==> src/rtl/apb_dmem_ctrl.sv <==
// APB3 data-memory port sequencer: IDLE -> SETUP -> ACCESS -> DONE.
// Define APB_DMEM_TIMEOUT_EN to abort ACCESS after TIMEOUT_CYCLES waits.
module apb_dmem_ctrl #(
  parameter int ADDR_W         = 6,
  parameter int DATA_W         = 16,
  parameter int TIMEOUT_CYCLES = 15
) (
  input  logic              clk,
  input  logic              rst,
  input  logic              req_read,
  input  logic              req_write,
  input  logic [ADDR_W-1:0] req_addr,
  input  logic [DATA_W-1:0] req_wdata,
  output logic              stall,
  output logic [DATA_W-1:0] rdata,
  output logic              rdata_valid,
  output logic              err,
  output logic              psel,
  output logic              penable,
  output logic              pwrite,
  output logic [ADDR_W-1:0] paddr,
  output logic [DATA_W-1:0] pwdata,
  input  logic [DATA_W-1:0] prdata,
  input  logic              pready,
  input  logic              pslverr
);

  typedef enum logic [1:0] {
    IDLE,
    SETUP,
    ACCESS,
    DONE
  } state_e;

  state_e            state_q;
  logic              psel_q;
  logic              penable_q;
  logic              pwrite_q;
  logic [ADDR_W-1:0] paddr_q;
  logic [DATA_W-1:0] pwdata_q;
  logic [DATA_W-1:0] rdata_q;
  logic              rvalid_q;
  logic              err_q;
  logic              req;

`ifdef APB_DMEM_TIMEOUT_EN
  localparam int CW = $clog2(TIMEOUT_CYCLES + 1);
  logic [CW-1:0] cnt_q;
`endif

  assign req = req_read | req_write;

  always_ff @(posedge clk or negedge rst) begin
    if (!rst) begin
      state_q   <= IDLE;
      psel_q    <= 1'b0;
      penable_q <= 1'b0;
      pwrite_q  <= 1'b0;
      paddr_q   <= '0;
      pwdata_q  <= '0;
      rdata_q   <= '0;
      rvalid_q  <= 1'b0;
      err_q     <= 1'b0;
`ifdef APB_DMEM_TIMEOUT_EN
      cnt_q     <= '0;
`endif
    end else begin
      rvalid_q <= 1'b0;
      err_q    <= 1'b0;
      unique case (state_q)
        IDLE: begin
          if (req) begin
            // write wins when both requests are raised
            pwrite_q <= req_write;
            paddr_q  <= req_addr;
            pwdata_q <= req_wdata;
            psel_q   <= 1'b1;
            state_q  <= SETUP;
`ifdef APB_DMEM_TIMEOUT_EN
            cnt_q    <= '0;
`endif
          end
        end
        SETUP: begin
          penable_q <= 1'b1;
          state_q   <= ACCESS;
        end
        ACCESS: begin
          if (pready) begin
            psel_q    <= 1'b0;
            penable_q <= 1'b0;
            err_q     <= pslverr;
            if (!pwrite_q && !pslverr) begin
              rdata_q  <= prdata;
              rvalid_q <= 1'b1;
            end
            state_q <= DONE;
          end
`ifdef APB_DMEM_TIMEOUT_EN
          else if (cnt_q == CW'(TIMEOUT_CYCLES)) begin
            psel_q    <= 1'b0;
            penable_q <= 1'b0;
            err_q     <= 1'b1;
            state_q   <= DONE;
          end else if (cnt_q != '1) begin
            cnt_q <= cnt_q + 1'b1;
          end
`endif
        end
        DONE: begin
          state_q <= IDLE;
        end
        default: begin
          state_q <= IDLE;
        end
      endcase
    end
  end

  assign stall = ((state_q == IDLE) && req)
               || (state_q == SETUP)
               || (state_q == ACCESS);

  assign psel        = psel_q;
  assign penable     = penable_q;
  assign pwrite      = pwrite_q;
  assign paddr       = paddr_q;
  assign pwdata      = pwdata_q;
  assign rdata       = rdata_q;
  assign rdata_valid = rvalid_q;
  assign err         = err_q;

endmodule
==> config.mk <==
export PLATFORM = asap7
export DESIGN_NAME = apb_dmem_ctrl
export DESIGN_NICKNAME = d
export VERILOG_FILES = /design/src/rtl/apb_dmem_ctrl.sv
export SDC_FILE = /design/constraint.sdc
export NUM_CORES = 1
export LEC_CHECK = 0
export BUFFER_PORTS_ARGS = -buffer_cell BUFx2_ASAP7_75t_R
export CAP_MARGIN = 20
export CELL_PAD_IN_SITES_DETAIL_PLACEMENT = 0
export CELL_PAD_IN_SITES_GLOBAL_PLACEMENT = 1
export CORE_ASPECT_RATIO = 1.5
export CORE_MARGIN = 1
export CORE_UTILIZATION = 35
export CORNER = BC
export CTS_CLUSTER_DIAMETER = 10
export CTS_CLUSTER_SIZE = 28
export DETAILED_ROUTE_END_ITERATION = 12
export PLACE_DENSITY = 0.85
export REMOVE_ABC_BUFFERS = 1
export SETUP_SLACK_MARGIN = 5.0
export SYNTH_ARGS = -nofsm -noshare
export SYNTH_HDL_FRONTEND = slang
export SYNTH_SLANG_ARGS = --single-unit
==> constraint.sdc <==
# times in ps, capacitances in fF
create_clock -name clk -period 140 [get_ports clk]
set_input_delay 0 -clock clk [delete_from_list [all_inputs] [get_ports clk]]
set_output_delay 0 -clock clk [all_outputs]
set_load 1 [all_outputs]
### Word-level counts from Yosys, hierarchy flattened

Index checks and enable logic that the tools add are counted.

| word-level totals | value |
|---|---|
| register bits after elaboration | 45 |
| input bits | 44 |

| cells by class | value |
|---|---|
| eq/ne operators | 5 |
| multiplexer cells | 12 |
| bitwise gates (word level) | 1 |
| reduce and logical (&&, ||, !) cells | 14 |

Operators with widths:

| kind | count |
|---|---|
| $pmux W2 S4 | 1 |
| $mux W1 | 7 |
| $reduce_and A2 Y1 | 3 |
| $reduce_and A3 Y1 | 2 |
| $eq A2 B2 Y1 const B | 2 |
| $mux W2 | 2 |
| $ne A2 B2 Y1 const B | 2 |
| $pmux W1 S2 | 2 |
| $reduce_bool A2 Y1 | 2 |
| $eq A2 B1 Y1 const B | 1 |
| $logic_and A1 B1 Y1 | 2 |
| $logic_not A1 Y1 | 2 |
| $logic_not A2 Y1 | 1 |
| $logic_or A1 B1 Y1 | 2 |
| $or A1 B1 Y1 | 1 |

### Longest topological paths before layout

Gate-level depths: netlist of run 1.

| logic depth | value |
|---|---|
| depth after elaboration | 5 |
| gate-level depth with buffers | 5 |
| depth with buffers taken out | 3 |

### Worst setup path before layout of run 1

No wires, ideal clock.

| path | value |
|---|---|
| path kind | register -> register |
| start | reg state_q[0] |
| end | reg pwdata_q[11], in the netlist pwdata[11] |
| library setup time | 14.6 ps |
| arrival time | 142.3 ps |
| required time | 125.4 ps |
| slack | -16.9 ps |
| cell stages (with the launch flop) | 6 |
| buffers on the path | 2 |
| clock period less this slack | 156.9 ps |
| path through | DFFASRHQNx1 > BUFx6f > OA211x2 > INVx2 > BUFx3 > AO21x2 |

| on the way | value |
|---|---|
| cells in the longest elaborated chain, start to end | 2 |

RTL lines:

| element | line | RTL |
|---|---|---|
| start: declaration | 35 | `state_e state_q;` |
| start signal: assignment | 55 | `state_q <= IDLE;` |
| start signal: assignment | 78 | `state_q <= SETUP;` |
| start signal: assignment | 86 | `state_q <= ACCESS;` |
| $logic_not A2 Y1 | 70 | `unique case (state_q)` |
| $reduce_and A2 Y1 (no source line) | - |  |
| end signal: assignment | 76 | `pwdata_q <= req_wdata;` |
| end: declaration | 40 | `logic [DATA_W-1:0] pwdata_q;` |

Every way passes these cells.
A chain may end at the register's enable or synchronous reset.

### Worst setup path after layout of run 1

| path | value |
|---|---|
| start | reg state_q[1] |
| end | out stall |

| on the way | value |
|---|---|
| cells in the longest elaborated chain, start to end | 4 |

RTL lines:

| element | line | RTL |
|---|---|---|
| $logic_not A2 Y1 | 120 | `assign stall = ((state_q == IDLE) && req)` |
| $logic_and A1 B1 Y1 | 120 |  |
| $logic_or A1 B1 Y1 | 121 | `\|\| (state_q == SETUP)` |
| $logic_or A1 B1 Y1 (*) | 122 | `\|\| (state_q == ACCESS);` |
| end: declaration | 14 | `output logic stall,` |

Mark *: on every way between the ends. The rest lies on a longest branch, timed or not.

==> run_results.csv, run 1 <==
group,metric,value,unit
worst_setup_path,end_kind,"output port",
grt,grt_max_degree,36,
place,dpl.hpwl,464.7,um
finish,final_nets,464,
clock_tree,h-tree-depth,2,
logic_synthesis,seq_area_frac_synth,58.01,%
routing,final_antenna_net_count,0,
timing,period_share,114.0,%
worst_setup_path,cp_data_required_time,140,ps
grt,grt_pass1_wl,1.285,mm
routing,drc,0,
grt,grt_usage,7.985,%
logic_synthesis,syn_inst,193,
floorplanning,core_area,82.49,sq um
clock_tree,cts_tree,"done",
timing,worst_slack,-19.53,ps
min_path,min_path_cells,5,
finish,syn2layout_area_growth,69.06,%
pwr,peakVddDrop,12440,uV
worst_setup_path,r2r_end,"paddr[4]",
floorplanning,start_util,35.65,%
place,gp_congestion,0.5504,
worst_setup_path,reg2reg_depth,5,
grt,grt_pass1_vias,2752,
floorplanning,die_h,13.23,um
clock_tree,cts.clk_slew.worst_paths,18,ps
routing,drt_iter0_markers,43,
finish,layout_commonest_cell,"BUFx2",
routing,drt_wl_total,788,um
timing,hold_slack,2.411,ps
timing,fmax,6268,MHz
pwr,powerDensity,55670,nW/um^2
logic_synthesis,synth_area,29.41,sq um
clock_tree,cts_root_buf,"BUFx4",
worst_setup_path,cpPeakStageDelay,50,ps
finish,n_antenna_cell,0,
timing,skew,1.946,ps
job,max_cap_violations,0,
timing,drv_slew,0,
timing,finalSetupTns,-496.7,ps
finish,final_util,60.27,%
place,dp_slack,-8.548,ps
clock_tree,cts_max_path_buffers,2,
floorplanning,die_w,9.484,um
pwr,power,2.768,mW
worst_setup_path,cpMaxStageDelayCell,"DFFASRHQNx1",
floorplanning,ioPinCount,88,
clock_tree,cts.sinks,45,
routing,wl_per_cell,1.570,um
routing,dr.pass1.iters,4,
worst_setup_path,worstSetupPathType,"flip-flop to output port",
min_path,hold_class,"primary input to flip-flop",
timing,hold_viol,0,
timing,rsz0062_at_grt,"true",
timing,worstMarginPinSlew,127.8,ps
timing,maxSlewHeadroom,60.06,%
worst_setup_path,endpoint,"stall",
floorplanning,die-area,125.4,sq um
worst_setup_path,reg2reg_slack,-17,ps
finish,layout_common_cells,"BUFx2, INVx1, DFFASRHQNx1, TIEHIx1, AND2x2",
worst_setup_path,cp.arrival,160,ps
worst_setup_path,crit_path_start,"state_q[1]",
routing,vias,2730,
clock_tree,cts_buffers,5,
pwr,leakagePower,24.89,nW
clock_tree,insertion_delay,42,ps
grt,grt_overflow,0,
worst_setup_path,r2r-start,"state_q[1]",
timing,period_minus_slack,159.5,ps
routing,viasPerCell,5.438,
timing,setup_violations,43,
logic_synthesis,synth_cell_types,22,
logic_synthesis,yosys_warnings,1,
floorplanning,row_count,41,
place,io_buffer_count,87,
outcome,status,"complete, but fails checks",
worst_setup_path,startpoint_type,"flip-flop",
outcome,violations,"negative setup slack",
worst_setup_path,crit_chain,"BUFx6f -> XOR2x2 -> OR2x2 -> BUFx3",
finish,drive_above_1_share,62.62,%
worst_setup_path,cp_max_fo,3,
logic_synthesis,syn_avg_cell_area,0.1524,sq um
logic_synthesis,synth_seq_cells,45,
## per-stage QoR
| stage | area, sq um | std cells |
|---|---|---|
| global route | 49.72 | 502 |
| global placement | 40.17 | 406 |
| detailed placement | 40.17 | 406 |
| finish | 49.72 | 502 |
| floorplan | 30.24 | 226 |
| CTS | 48.67 | 497 |
## worst min path at each step
stage                      end  slack, ps     startpoint
finish                  pwrite          2       req_read
global route            pwrite          2       req_read
CTS                  rdata[11]          1            rst
detailed placement  pwdata[10]         17  req_wdata[10]
global placement    pwdata[10]         17  req_wdata[10]
floorplan                  err        -17            rst
## state kept, by name, indices dropped and copies added (netlist names)
name and count:
pwdata 16, state_q 2, rdata 16, penable 1, paddr 6, pwrite 1
psel 1, err 1, rdata_valid 1
## cell usage after synthesis (all sizes together)
cell	n	share of area (%)
AND3	2	0.59
BUF	11	3.7
AO32	1	0.40
TIEHI	1	0.15
OR5	16	6.3
AO21	21	7.1
AND2	22	6.5
NAND2	1	0.30
INV	47	7.0
DFFASRHQN	45	58
OAI21	1	0.40
OA211	1	0.40
OA21	18	6.2
OR2	3	0.89
XOR2	1	0.55
NOR2	1	0.30
AND5	1	0.99
## critical path: cells and delay by family (launching register included)
| family | cells | cell delay, ps |
|---|---|---|
| flops | 1 | 50 |
| buf+inv | 2 | 29 |
| xor+xnor | 1 | 24 |
| simple gates | 1 | 14 |
## power breakdown
group / switching [mW] / internal (mW) / leakage [nW]
sequential: 0.0821 / 0.835 / 5.27
combinational: 0.660 / 0.915 / 19.0
clock: 0.148 / 0.127 / 0.576
total: 0.891 / 1.88 / 24.9
## routing by layer
| metal | vias to the layer above | routed length [um] | track usage [%] |
|---|---|---|---|
| M1 | 1033 | - | - |
| M2 | 1450 | 250 | 15.54 |
| M3 | 202 | 403 | 17.25 |
| M4 | 45 | 96 | 3.306 |
| M5 | 0 | 37 | 2.947 |
| M6 | 0 | 0 | 0 |
| M7 | - | 0 | 0 |
## repair_timing
item | CTS | global route
setup endpoints to repair | 42 | 46
hold endpoints to repair | 86 | 1
hold buffers | 70 | 1
pin swaps | 18 | 21
cloned | 8 | 0
gates resized for setup | 32 | 14
setup buffers | 6 | 4
## logic make-up (layout without fill, tap and decap cells)
logic type,after synthesis,in the layout,synth area share [%]
AOI/OAI and AO/OA,42,42,14.58
xor gates and xnor gates,1,1,0.5454
buffers and inverters,58,239,10.76
DFF,45,45,58.01
other,1,45,0.1487
and+or+nand+nor,46,48,15.96
## layout make-up
type | count | area, sq um
clock buffer | 7 | 0.7582
fill | 446 | 32.78
inverter | 47 | 2.172
multi-input combinational | 91 | 10.07
sequential | 45 | 17.06
tap | 82 | 2.391
tie | 45 | 1.968
timing repair buffer | 185 | 15.29
Note: power is estimated with default switching activity, not from simulation.
==> inputs of run 2 (changes only) <==
--- a/config.mk
+++ b/config.mk
@@ -11,12 +11,12 @@
 export CELL_PAD_IN_SITES_GLOBAL_PLACEMENT = 1
 export CORE_ASPECT_RATIO = 1.5
 export CORE_MARGIN = 1
-export CORE_UTILIZATION = 35
+export CORE_UTILIZATION = 42
 export CORNER = BC
 export CTS_CLUSTER_DIAMETER = 10
 export CTS_CLUSTER_SIZE = 28
 export DETAILED_ROUTE_END_ITERATION = 12
-export PLACE_DENSITY = 0.85
+export PLACE_DENSITY = 0.87
 export REMOVE_ABC_BUFFERS = 1
 export SETUP_SLACK_MARGIN = 5.0
 export SYNTH_ARGS = -nofsm -noshare
==> constraint.sdc (replaced) <==
# times in ps, capacitances in fF
create_clock -name clk -period 200 [get_ports clk]
set_input_delay 0 -clock clk [delete_from_list [all_inputs] [get_ports clk]]
set_output_delay 0 -clock clk [all_outputs]
set_load 1 [all_outputs]
==> run_results.csv, run 2 (same netlist as run 1, synthesis figures left out) <==
group,metric,value,unit
clock_tree,cts_buffers,5,
clock_tree,cts.clk_slew.worst_paths,29,ps
finish,layout_common_cells,"BUFx2, INVx1, DFFASRHQNx1, TIEHIx1, AND2x2",
clock_tree,cts_root_buf,"BUFx2",
finish,drive_above_1_share,59.14,%
worst_setup_path,end_kind,"output port",
place,dp_slack,25.94,ps
grt,grt_usage,7.658,%
finish,final_nets,439,
routing,drt_wl_total,632,um
timing,hold_viol,0,
pwr,leakagePower,20.22,nW
clock_tree,cts_max_path_buffers,2,
pwr,peakVddDrop,8161,uV
clock_tree,post_cts_resized,0,
routing,drt_iter0_markers,22,
timing,rsz0062_at_grt,"false",
pwr,powerDensity,36860,nW/um^2
worst_setup_path,cp_data_required_time,200,ps
floorplanning,die-area,108.2,sq um
finish,final_util,66.00,%
clock_tree,h-tree-depth,2,
pwr,power,1.654,mW
routing,drc,0,
min_path,min_path_cells,4,
grt,grt_overflow,0,
min_path,min-delay-start,"pready",
finish,multi_input_area,9.142,sq um
worst_setup_path,crit_cells,4,
worst_setup_path,crit_path_start,"state_q[0]",
place,io_buffer_count,87,
routing,viasPerCell,5.231,
timing,skew,3.029,ps
timing,drv_slew,0,
floorplanning,row_count,37,
grt,grt_max_degree,34,
floorplanning,die_h,12.25,um
worst_setup_path,cp.arrival,181,ps
floorplanning,start_util,43.26,%
routing,wl_per_cell,1.350,um
finish,layout_commonest_cell,"BUFx2",
floorplanning,die_w,8.832,um
timing,worstMarginPinSlew,111.6,ps
floorplanning,ioPinCount,88,
clock_tree,cts.sinks,45,
grt,grt_pass1_wl,1.082,mm
clock_tree,insertion_delay,38,ps
job,max_cap_violations,0,
timing,setup_violations,0,
finish,nFillCells,370,
worst_setup_path,cpPeakStageDelay,46,ps
worst_setup_path,crit_chain,"OA211x2 -> BUFx3 -> OR2x2 -> BUFx2",
place,dpl.hpwl,429,um
worst_setup_path,reg2reg_depth,4,
place,gp_congestion,0.5383,
timing,fmax,5533,MHz
grt,grt_pass1_vias,2521,
floorplanning,core_area,67.97,sq um
outcome,status,"completed",
worst_setup_path,cpLargestDelayFamily,"flip-flops",
timing,worst_slack,19.26,ps
worst_setup_path,startpoint_type,"flip-flop",
worst_setup_path,cp_max_fo,24,
timing,period_share,90.37,%
timing,period_minus_slack,180.7,ps
routing,final_antenna_net_count,0,
worst_setup_path,cpMaxStageDelayCell,"DFFASRHQNx1",
finish,n_antenna_cell,0,
worst_setup_path,crit_buf_inv,2,
finish,syn2layout_area_growth,52.55,%
routing,dr.pass1.iters,4,
timing,maxSlewHeadroom,65.12,%
worst_setup_path,worstSetupPathType,"flip-flop to output port",
finish,seqCellArea,17.06,sq um
routing,vias,2448,
worst_setup_path,r2r-start,"state_q[0]",
clock_tree,cts_tree,"done",
min_path,hold_class,"primary input to flip-flop",
-- run 2: cell types whose count changed in the layout (fill, tap and decap cells not counted), sizes merged --
cell  change
BUF      -24
AND5      -2
-- run 2: power breakdown --
group          switching (mW)  total (mW)  internal (mW)
sequential             0.0552       0.638          0.583
clock                  0.0991       0.167         0.0678
combinational           0.385       0.849          0.464
total                   0.539        1.65           1.11
-- run 2: path summary, 6_finish.rpt --
path	endpoint	slack [ps]
worst min register to register	psel	39
worst max-delay path	stall	19
max in group asynchronous	state_q[0]	133
worst min-delay path	psel	3
worst max register to register	rdata[0]	32
min in group asynchronous	rdata[10]	8
-- run 2: tightest hold or removal path, cell delays in order --
cell and delay, ps:
BUFx2 10, BUFx2 14, AND3x1 25, OAI21x1 8
-- run 2: final cells by class --
cell class	instances	share of cell area, %
Inverter	47	4.615
Tie cell	45	4.387
Tap cell	74	4.810
Clock buffer	6	1.332
Sequential cell	45	38.02
Timing Repair Buffer	162	26.45
Multi-Input combinational cell	89	20.38
-- run 2: per-stage QoR --
stage | instance area (sq um) | cells | setup TNS (ps) | hold WS [ps]
4_1_cts | 44.86 | 468 | 0 | 1.944
5_1_grt | 44.86 | 468 | 0 | 2.203
2_1_floorplan | 30.24 | 226 | -218.3 | -16.90
3_5_place_dp | 38.91 | 389 | 0 | 16.77
6_report | 44.86 | 468 | 0 | 3.375
3_3_place_gp | 38.91 | 389 | 0 | 16.97
-- run 2: routing by layer --
| layer | part of all wire (%) | wire [um] | vias to the layer above | GRT usage, % |
|---|---|---|---|---|
| M2 | 35 | 221 | 1266 | 15.43 |
| M6 | 0 | 0 | 0 | 0 |
| M7 | 0 | 0 | - | 0 |
| M4 | 13 | 83 | 39 | 3.883 |
| M5 | 4.6 | 29 | 0 | 2.776 |
| M1 | - | - | 974 | - |
| M3 | 47 | 297 | 169 | 15.55 |
-- run 2: timing repair --
action,4_1_cts,5_1_grt
setup buffers,2,0
setup endpoints to repair,1,0
hold buffers,71,0
endpoints found under the hold margin,89,0
==> inputs of run 3 (changes only) <==
--- a/config.mk
+++ b/config.mk
@@ -11,12 +11,12 @@
 export CELL_PAD_IN_SITES_GLOBAL_PLACEMENT = 1
 export CORE_ASPECT_RATIO = 1.5
 export CORE_MARGIN = 1
-export CORE_UTILIZATION = 42
+export CORE_UTILIZATION = 35
 export CORNER = BC
 export CTS_CLUSTER_DIAMETER = 10
 export CTS_CLUSTER_SIZE = 28
 export DETAILED_ROUTE_END_ITERATION = 12
-export PLACE_DENSITY = 0.87
+export PLACE_DENSITY = 0.77
 export REMOVE_ABC_BUFFERS = 1
 export SETUP_SLACK_MARGIN = 5.0
 export SYNTH_ARGS = -nofsm -noshare
==> constraint.sdc (replaced) <==
# times in ps, capacitances in fF
create_clock -name clk -period 160 [get_ports clk]
set_input_delay 0 -clock clk [delete_from_list [all_inputs] [get_ports clk]]
set_output_delay 0 -clock clk [all_outputs]
set_load 1 [all_outputs]
==> run_results.csv, run 3 (same netlist as run 1, synthesis figures left out) <==
group,metric,value,unit
place,placed_cell_area,39.47,sq um
timing,worst_slack,-4.811,ps
timing,hold_viol,0,
timing,worstMarginPinSlew,97.13,ps
pwr,leakagePower,21.38,nW
pwr,intPower,1.467,mW
worst_setup_path,cp.arrival,165,ps
clock_tree,cts.clk_slew.worst_paths,19,ps
floorplanning,row_count,41,
worst_setup_path,cpPeakStageDelay,46,ps
min_path,hold_class,"primary input to flip-flop",
worst_setup_path,cpLargestDelayFamily,"flip-flops",
timing,fmax,6068,MHz
finish,final_nets,448,
clock_tree,cts.sinks,45,
floorplanning,core_area,82.49,sq um
routing,vias,2547,
routing,drt_wl_total,715,um
finish,final_util,56.42,%
finish,layout_common_cells,"BUFx2, DFFASRHQNx1, TIEHIx1",
worst_setup_path,crit_buf_inv,2,
worst_setup_path,startpoint_type,"flip-flop",
outcome,status,"complete, but fails checks",
finish,layout_commonest_cell,"BUFx2",
timing,period_share,103.0,%
timing,setup_violations,1,
grt,grt_max_degree,30,
pwr,combPwrFrac,51.4,%
outcome,violations,"negative setup slack",
clock_tree,h-tree-depth,2,
timing,hold_slack,1.403,ps
pwr,power.switching,714.0,uW
place,dp_slack,-1.817,ps
place,io_buffer_count,87,
pwr,powerDensity,46860,nW/um^2
place,dpl.hpwl,451.8,um
timing,drv_slew,0,
finish,final_area,46.54,sq um
worst_setup_path,worstSetupPathType,"flip-flop to output port",
clock_tree,cts_buffers,5,
timing,rsz0062_at_grt,"true",
timing,period_minus_slack,164.8,ps
floorplanning,die-area,125.4,sq um
routing,final_antenna_net_count,0,
worst_setup_path,end_kind,"output port",
clock_tree,cts_root_buf,"BUFx4",
routing,drc,0,
clock_tree,cts_max_path_buffers,2,
finish,syn2layout_area_growth,58.25,%
finish,n_antenna_cell,0,
clock_tree,cts_tree,"done",
pwr,seqPwrFrac,36.9,%
worst_setup_path,cp_max_fo,3,
floorplanning,start_util,35.65,%
grt,grt_pass1_wl,1.145,mm
clock_tree,insertion_delay,42,ps
finish,final_cells,486,
worst_setup_path,cp_data_required_time,160,ps
place,gp_congestion,0.5533,
pwr,p_clk_share,11.7,%
floorplanning,ioPinCount,88,
grt,grt_overflow,0,
routing,dr.pass1.iters,4,
finish,drive_above_1_share,60.40,%
routing,viasPerCell,5.241,
grt,grt_pass1_vias,2567,
pwr,switching_share,32.74,%
floorplanning,die_h,13.23,um
worst_setup_path,crit_chain,"OA211x2 -> BUFx6f -> OR2x2 -> BUFx3",
grt,grt_usage,7.165,%
timing,maxSlewHeadroom,69.65,%
worst_setup_path,cpMaxStageDelayCell,"DFFASRHQNx1",
floorplanning,die_w,9.484,um
routing,drt_iter0_markers,50,
timing,skew,2.122,ps
place,dp.cells,400,
job,max_cap_violations,0,
routing,wl_per_cell,1.471,um
pwr,peakVddDrop,13070,uV
-- run 3: cell types whose count changed in the layout (fill, tap and decap cells not counted), moves of 2 or more --
cell / change
BUFx4: +5
BUFx2: -5
BUFx6f: +2
INVx1: -2
INVx3: +2
BUFx3: +5
-- run 3: area by class of cell --
cell class	instances	area, sq um
clock inverters	1	0.07290
well taps	82	2.391
flip-flops and latches	45	17.06
tie cells	45	1.968
multi-input cells	91	9.550
repair buffers	169	12.60
clock buffers	6	0.7436
fillers	475	35.95
inverters	47	2.158
-- run 3: final timing paths --
check	startpoint	endpoint	slack [ps]	cells after the start
max in group asynchronous	rst	pwdata[9]	92	5
max	state_q[0]	stall	-5	4
min reg2reg	psel	psel	39	1
min	req_read	pwrite	1	5
min in group asynchronous	rst	rdata[8]	5	4
max reg2reg	state_q[0]	pwdata[5]	7	5
-- run 3: repair_timing --
item	in CTS	in global routing
cloned	2	1
setup buffers	4	0
hold endpoints to repair	89	0
hold buffers	72	0
setup endpoints to repair	40	16
pin swaps	2	0
gates resized for setup	8	3
-- run 3: per-layer routing --
layer	vias up	wire (um)	track usage (%)
M2	1340	233	13.37
M5	0	49	3.307
M1	1001	-	-
M4	49	75	3.471
M7	-	0	0
M3	157	355	15.06
M6	0	0	0
-- run 3: stage by stage --
stage | setup TNS, ps | power [mW]
after floorplan | -1392 | 1.461
after detailed placement | -8.972 | 1.828
after global placement | 0 | 1.824
after global routing | -10.63 | 2.268
final | -4.811 | 2.181
after CTS | -6.566 | 2.187
-- run 3: power groups by stage --
stage / sequential (mW) / combinational (mW) / clock, mW
after floorplan: 0.832 / 0.629 / 0
after global placement: 0.816 / 1.01 / 0
after detailed placement: 0.817 / 1.01 / 0
after CTS: 0.803 / 1.12 / 0.263
after global routing: 0.816 / 1.18 / 0.273
final: 0.806 / 1.12 / 0.255
-- run 3: worst min-delay path: cells and delay by family --
family / cells / cell delay (ps)
buf+inv: 3 / 28
simple gates: 1 / 17
compound gates: 1 / 12
